--- src/rtl/stack_pkg.sv ---
// -----------------------------------------------------------------------------
// stack_pkg
// Shared definitions for the operand stack and its users (CPU controller,
// testbench): default data width and the operation encoding derived from the
// {push, pop} strobe pair.
// -----------------------------------------------------------------------------
package stack_pkg;

    // Default data word width, matches the CPU value bus.
    localparam int STK_WIDTH_DEF = 8;

    // Operation encoding, bit 1 = push, bit 0 = pop.
    typedef enum logic [1:0] {
        STK_NOP  = 2'b00,
        STK_POP  = 2'b01,
        STK_PUSH = 2'b10,
        STK_REPL = 2'b11
    } stk_op_e;

    // Map the raw controller strobes onto the operation encoding.
    function automatic stk_op_e stk_decode(input logic push, input logic pop);
        return stk_op_e'({push, pop});
    endfunction

endpackage : stack_pkg

--- src/rtl/stack_mem.sv ---
// -----------------------------------------------------------------------------
// stack_mem
// Storage for the stack elements below the top of stack.
// ENTRIES x WIDTH array, synchronous write, asynchronous read.
//
// Ports:
//   clk      - clock, write on rising edge
//   i_we     - write enable
//   i_waddr  - write index
//   i_wdata  - write data
//   i_raddr  - read index (second element / pop refill)
//   o_rdata  - read data, 0 when the index is outside the array
// -----------------------------------------------------------------------------
module stack_mem
    import stack_pkg::*;
#(
    parameter int WIDTH   = STK_WIDTH_DEF,
    parameter int ENTRIES = 15,
    parameter int AW      = (ENTRIES > 1) ? $clog2(ENTRIES) : 1
) (
    input  logic             clk,
    input  logic             i_we,
    input  logic [AW-1:0]    i_waddr,
    input  logic [WIDTH-1:0] i_wdata,
    input  logic [AW-1:0]    i_raddr,
    output logic [WIDTH-1:0] o_rdata
);

    logic [WIDTH-1:0] r_mem [ENTRIES];

    // Synchronous write port; contents need no reset.
    always_ff @(posedge clk) begin
        if (i_we) begin
            r_mem[i_waddr] <= i_wdata;
        end
    end

    // Asynchronous read port, guarded so an unused index never reads X.
    always_comb begin
        o_rdata = {WIDTH{1'b0}};
        if (int'(i_raddr) < ENTRIES) begin
            o_rdata = r_mem[i_raddr];
        end else begin
            o_rdata = {WIDTH{1'b0}};
        end
    end

endmodule : stack_mem

--- src/rtl/operand_stack.sv ---
// -----------------------------------------------------------------------------
// operand_stack
// LIFO operand stack for the stack-machine CPU datapath. The top element is
// held in a register, the remaining DEPTH-1 elements in stack_mem.
//
// Ports:
//   clk             - CPU clock
//   reset           - synchronous active-high reset
//   push / pop      - operation strobes (both = replace top)
//   data_to_push    - word written on push / replace
//   clr_err         - clears the sticky error flags
//   data_from_stack - registered top of stack, 0 when empty
//   data_second     - element below top, 0 when count < 2
//   count           - number of stored elements, 0..DEPTH
//   empty / full    - occupancy status
//   overflow        - sticky: push while full without pop
//   underflow       - sticky: pop while empty
// -----------------------------------------------------------------------------
module operand_stack
    import stack_pkg::*;
#(
    parameter int WIDTH = STK_WIDTH_DEF,
    parameter int DEPTH = 16
) (
    input  logic                        clk,
    input  logic                        reset,
    input  logic                        push,
    input  logic                        pop,
    input  logic [WIDTH-1:0]            data_to_push,
    input  logic                        clr_err,
    output logic [WIDTH-1:0]            data_from_stack,
    output logic [WIDTH-1:0]            data_second,
    output logic [$clog2(DEPTH+1)-1:0]  count,
    output logic                        empty,
    output logic                        full,
    output logic                        overflow,
    output logic                        underflow
);

    localparam int CW      = $clog2(DEPTH + 1);
    localparam int ENTRIES = DEPTH - 1;
    localparam int AW      = (ENTRIES > 1) ? $clog2(ENTRIES) : 1;

    // Registered state
    logic [WIDTH-1:0] r_tos;
    logic [CW-1:0]    r_count;
    logic             r_empty;
    logic             r_full;
    logic             r_ovf;
    logic             r_unf;

    // Next-state and datapath wires
    stk_op_e          w_op;
    logic [WIDTH-1:0] w_tos_nxt;
    logic [CW-1:0]    w_count_nxt;
    logic             w_ovf_set;
    logic             w_unf_set;
    logic             w_we;
    logic [AW-1:0]    w_waddr;
    logic [AW-1:0]    w_raddr;
    logic [WIDTH-1:0] w_mem_rdata;
    logic [WIDTH-1:0] w_second;

    // Lower elements: old top is written at count-1, second element read at
    // count-2. Both indices derive only from the count register.
    assign w_waddr = AW'(r_count - CW'(1));
    assign w_raddr = AW'(r_count - CW'(2));

    stack_mem #(
        .WIDTH   (WIDTH),
        .ENTRIES (ENTRIES),
        .AW      (AW)
    ) u_mem (
        .clk     (clk),
        .i_we    (w_we),
        .i_waddr (w_waddr),
        .i_wdata (r_tos),
        .i_raddr (w_raddr),
        .o_rdata (w_mem_rdata)
    );

    // Second element view; doubles as the refill value for a pop, which is
    // 0 when only one element remains.
    always_comb begin
        w_second = {WIDTH{1'b0}};
        if (r_count >= CW'(2)) begin
            w_second = w_mem_rdata;
        end else begin
            w_second = {WIDTH{1'b0}};
        end
    end

    // Operation decode and next-state computation. Illegal operations are
    // suppressed here so count can never leave 0..DEPTH.
    always_comb begin
        w_op        = stk_decode(push, pop);
        w_tos_nxt   = r_tos;
        w_count_nxt = r_count;
        w_ovf_set   = 1'b0;
        w_unf_set   = 1'b0;
        w_we        = 1'b0;
        case (w_op)
            STK_PUSH: begin
                if (r_full) begin
                    w_ovf_set = 1'b1;
                end else begin
                    // An empty stack has no old top worth storing.
                    w_we        = !r_empty && !reset;
                    w_tos_nxt   = data_to_push;
                    w_count_nxt = r_count + CW'(1);
                end
            end
            STK_POP: begin
                if (r_empty) begin
                    w_unf_set = 1'b1;
                end else begin
                    w_tos_nxt   = w_second;
                    w_count_nxt = r_count - CW'(1);
                end
            end
            STK_REPL: begin
                // On empty the pop half errors but the push half still lands.
                if (r_empty) begin
                    w_unf_set   = 1'b1;
                    w_tos_nxt   = data_to_push;
                    w_count_nxt = CW'(1);
                end else begin
                    w_tos_nxt   = data_to_push;
                end
            end
            default: begin
                w_tos_nxt   = r_tos;
                w_count_nxt = r_count;
            end
        endcase
    end

    // State registers; reset has priority and discards any concurrent op.
    always_ff @(posedge clk) begin
        if (reset) begin
            r_tos   <= {WIDTH{1'b0}};
            r_count <= {CW{1'b0}};
            r_empty <= 1'b1;
            r_full  <= 1'b0;
            r_ovf   <= 1'b0;
            r_unf   <= 1'b0;
        end else begin
            r_tos   <= w_tos_nxt;
            r_count <= w_count_nxt;
            r_empty <= (w_count_nxt == {CW{1'b0}});
            r_full  <= (w_count_nxt == CW'(DEPTH));
            // A new error beats a simultaneous clear.
            r_ovf   <= w_ovf_set | (r_ovf & ~clr_err);
            r_unf   <= w_unf_set | (r_unf & ~clr_err);
        end
    end

    assign data_from_stack = r_tos;
    assign data_second     = w_second;
    assign count           = r_count;
    assign empty           = r_empty;
    assign full            = r_full;
    assign overflow        = r_ovf;
    assign underflow       = r_unf;

endmodule : operand_stack

--- config.mk ---
export PLATFORM = ihp-sg13g2
export DESIGN_NAME = operand_stack
export DESIGN_NICKNAME = d
export VERILOG_FILES = /design/src/rtl/stack_pkg.sv /design/src/rtl/stack_mem.sv /design/src/rtl/operand_stack.sv
export SDC_FILE = /design/constraint.sdc
export NUM_CORES = 1
export LEC_CHECK = 0
export BUFFER_PORTS_ARGS = -buffer_cell sg13g2_buf_2
export CAP_MARGIN = 40
export CORE_MARGIN = 20
export CORE_UTILIZATION = 33
export CTS_CLUSTER_SIZE = 6
export DETAILED_ROUTE_END_ITERATION = 16
export GPL_TIMING_DRIVEN = 0
export PLACE_DENSITY = 0.5
export RECOVER_POWER = 50
export SYNTH_ARGS = -nofsm -noshare
export SYNTH_HDL_FRONTEND = slang
export SYNTH_SLANG_ARGS = --single-unit
--- constraint.sdc ---
create_clock -name clk -period 2.4 [get_ports clk]
set_clock_uncertainty 0.2 [all_clocks]
set_input_delay 0.36 -clock clk [delete_from_list [all_inputs] [get_ports clk]]
set_output_delay 0.36 -clock clk [all_outputs]
set_load 0.01 [all_outputs]
---- After elaboration in Yosys (flattened, before gate mapping) ----
Memory sizes are Yosys's and may differ from the RTL's.
Cells that the tools add are included.
Widths: inputs -> output; s select.
cells by class
  add/subtract/negate cells ............... 3
  multipliers ............................. 0
  divide/modulo/power cells ............... 0
  order comparisons ....................... 2
  equality and inequality tests ........... 6
  shift-type cells ........................ 0
  mux-type cells .......................... 17
  bitwise logic cells ..................... 5
  reductions and logical operators ........ 7
operators with widths
  operator             number
  $mux 8               4
  $pmux 8 s3           1
  $mux 5               3
  $pmux 5 s3           1
  $mux 1               8
  $add 5x1->5 const B  1
  $eq 5x5->1 const B   1
  $ge 5x2->1 const B   1
  $logic_not 5->1      1
  $sub 5x1->5 const B  1
  $eq 2x2->1 const B   2
  $lt 4x4->1 const B   1
  $ne 2x2->1 const B   2
  $sub 4x2->4 const B  1
  $reduce_and 3->1     1
  $reduce_bool 3->1    1
  $and 1x1->1          2
  $eq 2x1->1 const B   1
  $logic_not 1->1      2
  $or 1x1->1           2
  $reduce_or 2->1      1
  $logic_and 1x1->1    1
  $not 1->1            1
storage, ports and cells
  register bits after elaboration ......... 17
  latch bits .............................. 0
  memory bits (writable) .................. 120
  memory bits (read-only) ................. 0
  input port bits ......................... 13
  output and inout bits ................... 25
  word-level logic and storage cells ...... 47
  memories kept ........................... 1
memory list
  memory       depth  bits a word  rd ports  clocked after memory_dff  wr ports  line             source
  u_mem.r_mem  15     8            1         0                         1         stack_mem.sv:29  logic [WIDTH-1:0] r_mem [ENTRIES];

---- Depth between registers and ports, before layout ----
Gate-level depths: netlist of the first run.
  word-level depth ........................ 6
  depth in mapped cells ................... 9
  mapped depth without buffers ............ 6

---- Cells and area by module ----
Synthesis of the first run repeated with hierarchy kept, for this count alone.
unflattened totals
  cell total of the unflattened synthesis .. 564
  area total of the unflattened synthesis .. 13087.1 um^2
modules (own cells, without submodules)
  module         times used  cells an instance  area each (um^2)  seq. area each (um^2)
  stack_mem      1           415                10846.4           5878.7
  operand_stack  1           149                2240.7            832.8

---- Least setup slack after synthesis of the first run ----
Ideal clock, no wire load.
  path type ............................... flip-flop to output port
  from .................................... reg r_count[0], in the netlist count[0]
  to ...................................... out data_second[2]
  data arrival time ....................... 1.067 ns
  data required time ...................... 1.840 ns
  path slack .............................. 0.773 ns
  stages on the path, launching flop included .. 9
  buffers on the path ..................... 3
  path through ............................ dfrbpq_1 buf_2 buf_8 buf_4 mux2_1 o21ai_1 nand3_1 a221oi_1 nor2_1
on the way
  word-level cells in the longest chain between the ends .. 4
  elaborated cells on any way between the ends .. 6
  classes of those cells .................. add/sub (1); order compare (2); mux (2); memory (1)
RTL lines
  element                                            line                  source
  start: declaration                                 operand_stack.sv:46   logic [CW-1:0] r_count;
  start signal: assignment                           operand_stack.sv:142  r_count <= {CW{1'b0}};
  start signal: assignment                           operand_stack.sv:149  r_count <= w_count_nxt;
  $sub 4x2->4                                        operand_stack.sv:67   assign w_raddr = AW'(r_count - CW'(2));
  $mem_v2 15x8 / $lt 4x4->1 (equally long branches)  --
  $mux 8                                             stack_mem.sv:41       if (int'(i_raddr) < ENTRIES) begin
  $mux 8 (*)                                         operand_stack.sv:86   if (r_count >= CW'(2)) begin
  end: declaration                                   operand_stack.sv:32   output logic [WIDTH-1:0] data_second,
Every way passes the cells marked *; elsewhere a longest branch is shown, timed or not.

---- Worst setup path after layout of the first run ----
  from .................................... reg r_count[0], in the netlist count[0]
  to ...................................... out data_second[7]
The elaborated chain is that of the path after synthesis.

==> results of run 1 <==
-- final cells by class --
type | count | area, um2 | share of cell area (%)
Tie cell | 137 | 994 | 6.14
Timing Repair Buffer | 84 | 951 | 5.87
Clock inverter | 9 | 49.0 | 0.302
Inverter | 5 | 27.2 | 0.168
Sequential cell | 137 | 6720 | 41.5
Clock buffer | 49 | 1500 | 9.28
Buffer | 63 | 637 | 3.93
Multi-Input combinational cell | 396 | 5330 | 32.9
-- cell usage after synthesis, types with 2 or more instances --
master,instances,area [um2]
and2_1,13,118
buf_4,10,145
nand2_1,33,240
buf_8,3,70.8
nand2b_2,2,29.0
a221oi_1,8,116
nor2b_2,2,25.4
dfrbpq_1,137,6710
nor2b_1,12,109
mux2_1,144,2610
nor4_1,3,32.7
and3_1,2,25.4
nor4_2,4,87.1
or2_1,2,18.1
mux4_1,10,381
nor3_1,16,145
inv_1,5,27.2
nand3_1,14,127
nor2_1,26,189
or3_1,7,88.9
nand2b_1,17,154
buf_2,24,218
buf_1,27,196
nand3b_1,2,25.4
o21ai_1,25,227
a21oi_1,20,181
a22oi_1,18,195
a21o_1,9,114
and4_1,2,29.0
-- power breakdown --
group          internal, uW  total (uW)  switching (uW)
logic                   303         642             339
clock network          1990        2860             869
registers              3220        3250            32.8
-- per-layer routing --
layer / global-route usage (%) / up-vias
Metal2: 18.2 / 2502
Metal3: 12.4 / 110
Metal1: - / 2673
Metal4: 0 / 0
Metal5: 0 / -
-- worst min-delay path by stage --
| stage | start | end | depth (start not counted) |
|---|---|---|---|
| 2_1_floorplan | u_mem.r_mem[13][2] | u_mem.r_mem[13][2] | 1 |
| 3_3_place_gp | overflow | overflow | 2 |
| 3_5_place_dp | overflow | overflow | 2 |
| 4_1_cts | data_to_push[2] | data_from_stack[2] | 3 |
| 5_1_grt | data_to_push[2] | data_from_stack[2] | 3 |
| 6_report | data_to_push[2] | data_from_stack[2] | 3 |
-- flip-flops by register name, summed over array words and instances (netlist names) --
signal,cells
u_mem.r_mem,120
data_from_stack,8
count,5
empty,1
full,1
overflow,1
underflow,1
-- cells by family after synthesis --
kind of cell | Yosys count | synth area share, %
compound gates | 80 | 6.56
xor+xnor | 2 | 0.228
buf+inv | 69 | 5.17
flops | 137 | 52.8
mux | 154 | 23.6
other cells | 1 | 0.0571
simple gates | 160 | 11.6
-- stage by stage --
step	utilization, %	hold WS (ns)	setup WS, ns
finish	42.9	0.0223	0.130
global route	42.9	0.0107	-0.0104
CTS	42.6	0.00298	-0.00795
detailed placement	37.9	0.0984	-0.185
global placement	37.2	0.0921	0.419
floorplan	-	0.0968	0.773
-- repair_timing --
action	in CTS	in global routing
setup endpoints to repair	8	6
hold endpoints to repair	2	0
resized for setup	46	22
setup buffers	2	6
pin swaps	3	5
hold buffers	1	0
-- layout by cell type (no fill, tap or decap), drive strengths merged, types with 2 or more instances in the layout --
master  count
nor2b      14
nand2      33
nor3       16
buf       195
and4        2
and3        2
nand3      14
a22oi      18
inv        14
nand2b     19
nor2       27
mux2      144
a21o        9
nand3b      2
nor4        7
or2         2
o21ai      25
mux4       10
a21oi      20
a221oi      8
or3         7
dfrbpq    137
tiehi     137
and2       13
-- critical path: cells and delay by family (launching register included) --
kind,cells,cell delay (ns)
AND/OR/NAND/NOR,1,0.08
flip-flops,1,0.20
buffers and inverters,7,0.76
AO/OA/AOI/OAI,3,0.29
==> flow_summary.json, run 1 <==
{
  "cellPowerDensity_nw_per_um2": 416,
  "rr_startpoint": "empty",
  "ys_warn_count": 1,
  "wl_metal3_mm": 14.2,
  "die_h_um": 236,
  "synth_flop_cell": "dfrbpq_1",
  "placement.io_buffers": 37,
  "grt_start_max_net_pins": 17,
  "critPathKind": "flip-flop to primary output",
  "hold_path.class": "input port to flip-flop",
  "wl_mm": 30.8,
  "yosysSeqAreaShare_pct": 52.8,
  "ant_nets": 0,
  "insertion_delay_ns": 0.38,
  "grt_pass1_vias": 5678,
  "drv_fanout": 1,
  "final_layout_size_suffix_gt1_share_pct": 15.2,
  "netlist_instances": 603,
  "syn_area_per_cell_um2": 21.1,
  "min_period_over_period_pct": 94.6,
  "fillers": 2261,
  "r2r_cells": 6,
  "fin_cells": 880,
  "drtIter0Drc": 216,
  "syn_area_um2": 12700,
  "peakVddDrop_mv": 4.54,
  "syn2layout_area_growth_pct": 27.5,
  "crit_top_cell": "buf_4",
  "crit_start": "count[0]",
  "io_pins": 38,
  "grt-ovfl-total": 0,
  "grt_pass1_wl_mm": 45.2,
  "globalplace.congestion": 0.465,
  "dieArea_um2": 55800,
  "synth-seq-cells": 137,
  "dp_hpwl_mm": 22.2,
  "cts_buffer_depth": 3,
  "diodes": 0,
  "top_layer_used": "Metal4",
  "max_freq_mhz": 441,
  "antenna_found_initial": 0,
  "slowest_delay_ns": 0.20,
  "maxCapViolations": 0,
  "finalPower_uw": 6750,
  "tns_ns": 0,
  "reg2reg_slack_ns": 0.25,
  "numCtsBuffers": 49,
  "worst_pin_slew_ns": 0.479,
  "hold_viol": 0,
  "wl_metal4_um": 835,
  "placedCellCount": 814,
  "cts_num_sinks": 137,
  "drc": 0,
  "clkTransAtPathRegs_ns": 0.02,
  "start_kind": "flip-flop",
  "vias": 5285,
  "crit_arrival_ns": 1.71,
  "h-tree-depth": 5,
  "core_area_um2": 37800,
  "cts_tree": "built",
  "slew_viol_final": 0,
  "outcome": "complete, but fails checks",
  "die_x_um": 236,
  "violations": "max-fanout violations",
  "final-setup-viol-count": 0,
  "maxSlewHeadroom_pct": 80.9,
  "routedWlPerCell_um": 35.0,
  "slowest_stage": "dfrbpq_2",
  "taps": 0,
  "clockRootBuffer": "buf_8",
  "r2r_end": "u_mem.r_mem[6][5]",
  "core.rowCount": 51,
  "period_minus_slack_ns": 2.27,
  "cp_max_fo": 8,
  "crit_end": "data_second[7]",
  "leakage_uw": 1.45,
  "viasPerCell": 6.01,
  "grtUsageTotal_pct": 7.51,
  "synth_cell_types": 35,
  "nets": 886,
  "fin_area_um2": 16200,
  "end_kind": "primary output",
  "start_util_pct": 33.7,
  "wl_metal2_mm": 15.8,
  "path_cells": "buf_4, buf_8, buf_4, buf_8, buf_2, buf_4, o21ai_1, a22oi_1, a21oi_2, nor2_1, buf_2",
  "cp.required_ns": 1.84,
  "drt-pass1-iter-count": 4,
  "placed_area_um2": 14300
}
(Power assumes the default switching activity.)
==> run 2: changes to the inputs <==
==> constraint.sdc (replaced) <==
create_clock -name clk -period 2.4 [get_ports clk]
set_clock_uncertainty 0.2 [all_clocks]
set_input_delay 0.36 -clock clk [delete_from_list [all_inputs] [get_ports clk]]
set_output_delay 0.36 -clock clk [all_outputs]
set_load 0.02 [all_outputs]
==> run 2 against run 1 <==
The flow still finishes with violations (max-fanout violations). Fmax shrank 0.38%. Critical path type unchanged. Sequential power is essentially flat. Die area is the same. Clock-buffer cell count is the same.
==> flow_summary.json, run 2 (synthesis gave the netlist of run 1 again) <==
{
  "crit_top_cell": "buf_4",
  "ant_nets": 0,
  "final_layout_size_suffix_gt1_share_pct": 15.0,
  "final-setup-viol-count": 0,
  "pwr-share-comb_pct": 9.7,
  "drv_fanout": 1,
  "dp_hpwl_mm": 22.2,
  "cp_num_buf_inv": 5,
  "hold_slack_ns": 0.0207,
  "start_util_pct": 33.7,
  "tns_ns": 0,
  "vias": 5335,
  "grt_pass1_vias": 5666,
  "core.rowCount": 51,
  "regArea_um2": 6720,
  "outcome": "complete, but fails checks",
  "io_pins": 38,
  "period_minus_slack_ns": 2.28,
  "peakVddDrop_mv": 4.99,
  "start_kind": "flip-flop",
  "cts_buffer_depth": 3,
  "placement.io_buffers": 37,
  "wl_mm": 30.9,
  "min_period_over_period_pct": 94.9,
  "numCtsBuffers": 49,
  "cellPowerDensity_nw_per_um2": 417,
  "grt.metal3_usage_pct": 12.4,
  "grtUsageTotal_pct": 7.50,
  "taps": 0,
  "antenna_found_initial": 0,
  "netSwitchingFraction_pct": 18.5,
  "dieArea_um2": 55800,
  "final_common_cell": "mux2_1",
  "use_metal4_pct": 0,
  "drt-pass1-iter-count": 4,
  "grt_pass1_wl_mm": 45.1,
  "cp_max_fo": 8,
  "grt-ovfl-total": 0,
  "insertion_delay_ns": 0.38,
  "violations": "max-fanout violations",
  "p_sw_uw": 1250,
  "globalplace.congestion": 0.465,
  "grt_start_max_net_pins": 17,
  "fillers": 2258,
  "syn2layout_area_growth_pct": 27.6,
  "slowest_stage": "nor2_1",
  "drtIter0Drc": 179,
  "max_freq_mhz": 439,
  "pre_cts_ws_ns": -0.199,
  "layout.cells.most_common_list": "mux2_1, tiehi, dfrbpq_1, buf_1, buf_8",
  "maxCapViolations": 0,
  "cts_tree": "built",
  "die_h_um": 236,
  "seqPwrFrac_pct": 48.1,
  "hold_viol": 0,
  "hold_path.class": "input port to flip-flop",
  "worst_pin_slew_ns": 0.515,
  "internal_power_uw": 5510,
  "clkTransAtPathRegs_ns": 0.03,
  "slowest_delay_ns": 0.24,
  "power_frac_clock_pct": 42.2,
  "diodes": 0,
  "crit_family": "buffers and inverters",
  "nets": 887,
  "cp.required_ns": 1.84,
  "metal2_usage_pct": 18.1,
  "cts_num_sinks": 137,
  "die_x_um": 236,
  "max_flop_register": "u_mem.r_mem",
  "slew_viol_final": 0,
  "maxSlewHeadroom_pct": 79.5,
  "leakage_uw": 1.45,
  "end_kind": "primary output",
  "multi_input_area_um2": 5330,
  "core_area_um2": 37800,
  "viasPerCell": 6.06,
  "routedWlPerCell_um": 35.0,
  "path_cells": "buf_4, buf_4, buf_2, buf_4, nor2_1, a221oi_1, nor3_2, a21o_1, buf_2",
  "clockRootBuffer": "buf_8",
  "critPathKind": "flip-flop to primary output",
  "drc": 0,
  "largest_reg_flops": 120,
  "fin_ws_ns": 0.122,
  "h-tree-depth": 5,
  "top_usage_layer": "Metal2",
  "crit_arrival_ns": 1.72
}
==> run 2: cell count changes in the layout (fill, tap and decap cells not counted) <==
| cell | previous run | this run |
|---|---|---|
| nor2_1 | 26 | 25 |
| nor2b_1 | 12 | 13 |
| buf_8 | 46 | 47 |
| nor2b_2 | 2 | 1 |
| nor2_2 | 1 | 2 |
| buf_2 | 42 | 39 |
| buf_1 | 73 | 76 |
==> run 2: power by group through the flow <==
stage	logic, uW	clock network [uW]	registers (uW)
after floorplan	371	0	3280
after global placement	547	0	3270
after detailed placement	584	0	3280
after CTS	627	2880	3250
after global routing	709	2990	3260
final	656	2850	3250
==> run 2: worst min-delay path, stage by stage <==
cell	delay, ns
buf_2	0.06
a21oi_1	0.06
a221oi_1	0.06
==> run 2: area by class of cell <==
| type | instances | area share [%] |
|---|---|---|
| flip-flops and latches | 137 | 41.4 |
| multi-input cells | 396 | 32.8 |
| clock buffers | 49 | 9.27 |
| tie cells | 137 | 6.13 |
| repair buffers | 85 | 5.88 |
| plain buffers | 63 | 4.02 |
| clock inverters | 9 | 0.302 |
| inverters | 5 | 0.168 |
==> run 2: per-stage QoR <==
step,utilization [%],total power [uW],cell area [um2],std cells
CTS,42.7,6760,16100,874
finish,43.0,6760,16200,881
global placement,37.2,3820,14000,776
floorplan,-,3650,13700,739
global route,43.0,6960,16200,881
detailed placement,37.9,3860,14300,814
==> run 2: worst paths after layout <==
check	slack (ns)	end	start	depth (start not counted)
max reg2reg	0.20	u_mem.r_mem[6][5]	empty	6
max	0.12	data_second[0]	count[1]	9
min	0.02	data_from_stack[2]	data_to_push[2]	3
min reg2reg	0.10	overflow	overflow	2
==> run 2: timing repair <==
item | 4_1_cts | 5_1_grt
setup buffers | 2 | 7
hold buffers | 1 | 0
pin swaps | 4 | 5
endpoints found under the setup margin | 8 | 7
gates resized for setup | 50 | 19
endpoints found under the hold margin | 2 | 0
==> run 2: layer usage <==
metal | vias to the layer above | share of wire, % | wire (um)
Metal5 | - | 0 | 0
Metal4 | 0 | 2.9 | 905
Metal3 | 120 | 46 | 14300
Metal2 | 2538 | 51 | 15700
Metal1 | 2677 | - | -
==> run 3: changes to the inputs <==
Settings changed: PLACE_DENSITY 0.5 to default, SYNTH_HIERARCHICAL from default to 1.
==> run 3 against run 2 <==
The run still ends with max-fanout violations unresolved. Global-route usage decreased by 1.6 points. Setup slack got worse by 0.051 ns. Final cell count decreased by 5.0%. Fmax decreased by 2.2%. Flip-flop and latch count unchanged. Non-clock buffer count decreased by 9. Critical path depth increased by 2. Core utilization increased by 0.42 points. Via count decreased by 12%. Die area increased by 2.5%. Largest power group unchanged.
==> flow_summary.json, run 3 <==
{
  "outcome": "complete, but fails checks",
  "violations": "max-fanout violations",
  "slowest_stage": "mux4_1",
  "drtIter0Drc": 213,
  "final-setup-viol-count": 0,
  "max_flop_register": "u_mem/r_mem",
  "ys_warn_count": 4,
  "multi_input_area_um2": 5400,
  "crit_start": "count[1]",
  "max_freq_mhz": 429,
  "fin_cells": 837,
  "period_minus_slack_ns": 2.33,
  "reg2reg_slack_ns": 0.47,
  "core.rowCount": 51,
  "worst_pin_slew_ns": 0.627,
  "antenna_found_initial": 0,
  "yosys-top-cells-area": "dfrbpq_1, mux2_1, mux4_1",
  "r2r_end": "data_from_stack[4]",
  "dp_hpwl_mm": 18.2,
  "cts_num_sinks": 137,
  "slowest_delay_ns": 0.23,
  "synth_top_area_cell": "dfrbpq_1",
  "cellPowerDensity_nw_per_um2": 419,
  "drc": 0,
  "seqPwrFrac_pct": 48.3,
  "crit_end": "data_second[2]",
  "utilization_pct": 43.4,
  "viasPerCell": 5.63,
  "start_kind": "flip-flop",
  "maxSlewHeadroom_pct": 75.0,
  "io_pins": 38,
  "clkTransAtPathRegs_ns": 0.03,
  "grt_pass1_vias": 5185,
  "nets": 843,
  "p_sw_uw": 1240,
  "placement.io_buffers": 36,
  "maxCapViolations": 0,
  "slew_viol_final": 0,
  "yosysTopAreaCellShare_pct": 51.3,
  "syn_area_per_cell_um2": 23.2,
  "cts_buffer_depth": 3,
  "crit_arrival_ns": 1.77,
  "dieArea_um2": 57200,
  "routedWlPerCell_um": 29.6,
  "regArea_um2": 6720,
  "wl_mm": 24.8,
  "grtUsageTotal_pct": 5.85,
  "min_period_over_period_pct": 97.1,
  "pre_cts_ws_ns": -0.437,
  "grt_pass1_wl_mm": 37.7,
  "synth-seq-cells": 137,
  "diodes": 0,
  "hold_slack_ns": 0.0836,
  "fillers": 2247,
  "end_kind": "primary output",
  "die_h_um": 239,
  "internal_power_uw": 5720,
  "start_util_pct": 34.2,
  "netlist_instances": 564,
  "rsz0062_at_grt": "yes",
  "drv_fanout": 1,
  "globalplace.congestion": 0.499,
  "clockRootBuffer": "buf_8",
  "ant_nets": 0,
  "core_area_um2": 38300,
  "h-tree-depth": 5,
  "path_cells": "buf_16, nor2_2, xnor2_1, buf_4, buf_16, mux4_1, mux2_1, nor2_2, a21oi_2, nor2b_2, buf_8",
  "insertion_delay_ns": 0.37,
  "taps": 0,
  "synth_common_cells": "mux2_1, dfrbpq_1, nor2b_1",
  "drt-pass1-iter-count": 4,
  "hold_viol": 0,
  "largest_reg_flops": 120,
  "cp.required_ns": 1.84,
  "placedCellCount": 763,
  "yosysMostFrequentCell": "mux2_1",
  "power_frac_clock_pct": 40.6,
  "numCtsBuffers": 49,
  "rr_startpoint": "count[1]",
  "syn2layout_area_growth_pct": 27.0,
  "synth_flop_cell": "dfrbpq_1",
  "yosysSeqAreaShare_pct": 51.3,
  "r2r_cells": 14,
  "grt-ovfl-total": 0,
  "fin_ws_ns": 0.0703,
  "netSwitchingFraction_pct": 17.8,
  "final_common_cell": "mux2_1",
  "hold_path.class": "input port to flip-flop",
  "final_layout_size_suffix_gt1_share_pct": 20.8,
  "grt_start_max_net_pins": 17,
  "synth_cell_types": 38,
  "critPathKind": "flip-flop to primary output",
  "die_x_um": 239,
  "layout.cells.most_common_list": "mux2_1, tiehi, dfrbpq_1, buf_1, buf_8",
  "cts_tree": "built",
  "peakVddDrop_mv": 6.57,
  "leakage_uw": 1.48,
  "pwr-share-comb_pct": 11.1,
  "cp_max_fo": 8,
  "vias": 4713,
  "syn_area_um2": 13100
}
==> run 3: worst min-delay path by stage <==
stage / slack [ns] / start / endpoint / depth (start not counted)
floorplan: 0.1 / u_mem/r_mem[1][3] / u_mem/r_mem[1][3] / 1
finish: 0.08 / data_to_push[7] / data_from_stack[7] / 4
global route: 0.06 / data_to_push[6] / data_from_stack[6] / 4
detailed placement: 0.10 / data_from_stack[3] / data_from_stack[3] / 2
global placement: 0.1 / overflow / overflow / 2
CTS: 0.05 / data_to_push[6] / data_from_stack[6] / 4
==> run 3: final cells by class <==
cell class	count	share of cell area, %
flip-flops and latches	137	40.4
multi-input cells	357	32.5
clock buffers	49	9.05
tie cells	137	5.98
plain buffers	57	5.82
repair buffers	82	5.62
inverters	9	0.317
clock inverters	9	0.295
==> run 3: timing repair <==
item | CTS | global route
pin swaps | 4 | 4
hold buffers | 1 | 0
gates resized for setup | 53 | 19
setup endpoints to repair | 16 | 8
setup buffers | 11 | 7
cloned | 0 | 0
hold endpoints to repair | 2 | 0
==> run 3: critical path: cells and delay by family (launching register included) <==
kind	cells	cell delay [ns]
xor gates and xnor gates	1	0.14
DFF	1	0.20
muxes	2	0.37
and+or+nand+nor	3	0.22
AOI/OAI and AO/OA	1	0.03
buffers and inverters	4	0.43
==> run 3: power by group through the flow <==
stage | Combinational [uW] | Sequential (uW) | Clock, uW
2_1_floorplan | 517 | 3380 | 0
3_3_place_gp | 656 | 3380 | 0
3_5_place_dp | 691 | 3390 | 0
4_1_cts | 753 | 3360 | 2850
5_1_grt | 837 | 3370 | 2970
6_report | 775 | 3360 | 2830
==> run 3: per-layer routing <==
layer	GRT usage (%)	wire length, um
Metal4	0	428
Metal2	13.5	12700
Metal3	10.2	11700
Metal5	0	0
==> run 3: cells by family after synthesis <==
| kind of cell | after synthesis | share of synthesized area [%] |
|---|---|---|
| AO/OA/AOI/OAI | 48 | 3.62 |
| XOR/XNOR | 5 | 0.555 |
| buffers and inverters | 68 | 7.82 |
| flip-flops | 137 | 51.3 |
| multiplexers | 168 | 26.7 |
| other | 2 | 0.111 |
| AND/OR/NAND/NOR | 136 | 9.87 |
==> run 3: stage by stage <==
step                area [um2]  setup TNS, ns  total power, uW
floorplan                14100              0             3890
detailed placement       14600          -2.84             4080
global placement         14400              0             4040
CTS                      16500        -0.0325             6970
global route             16600         -0.131             7180
finish                   16600              0             6960
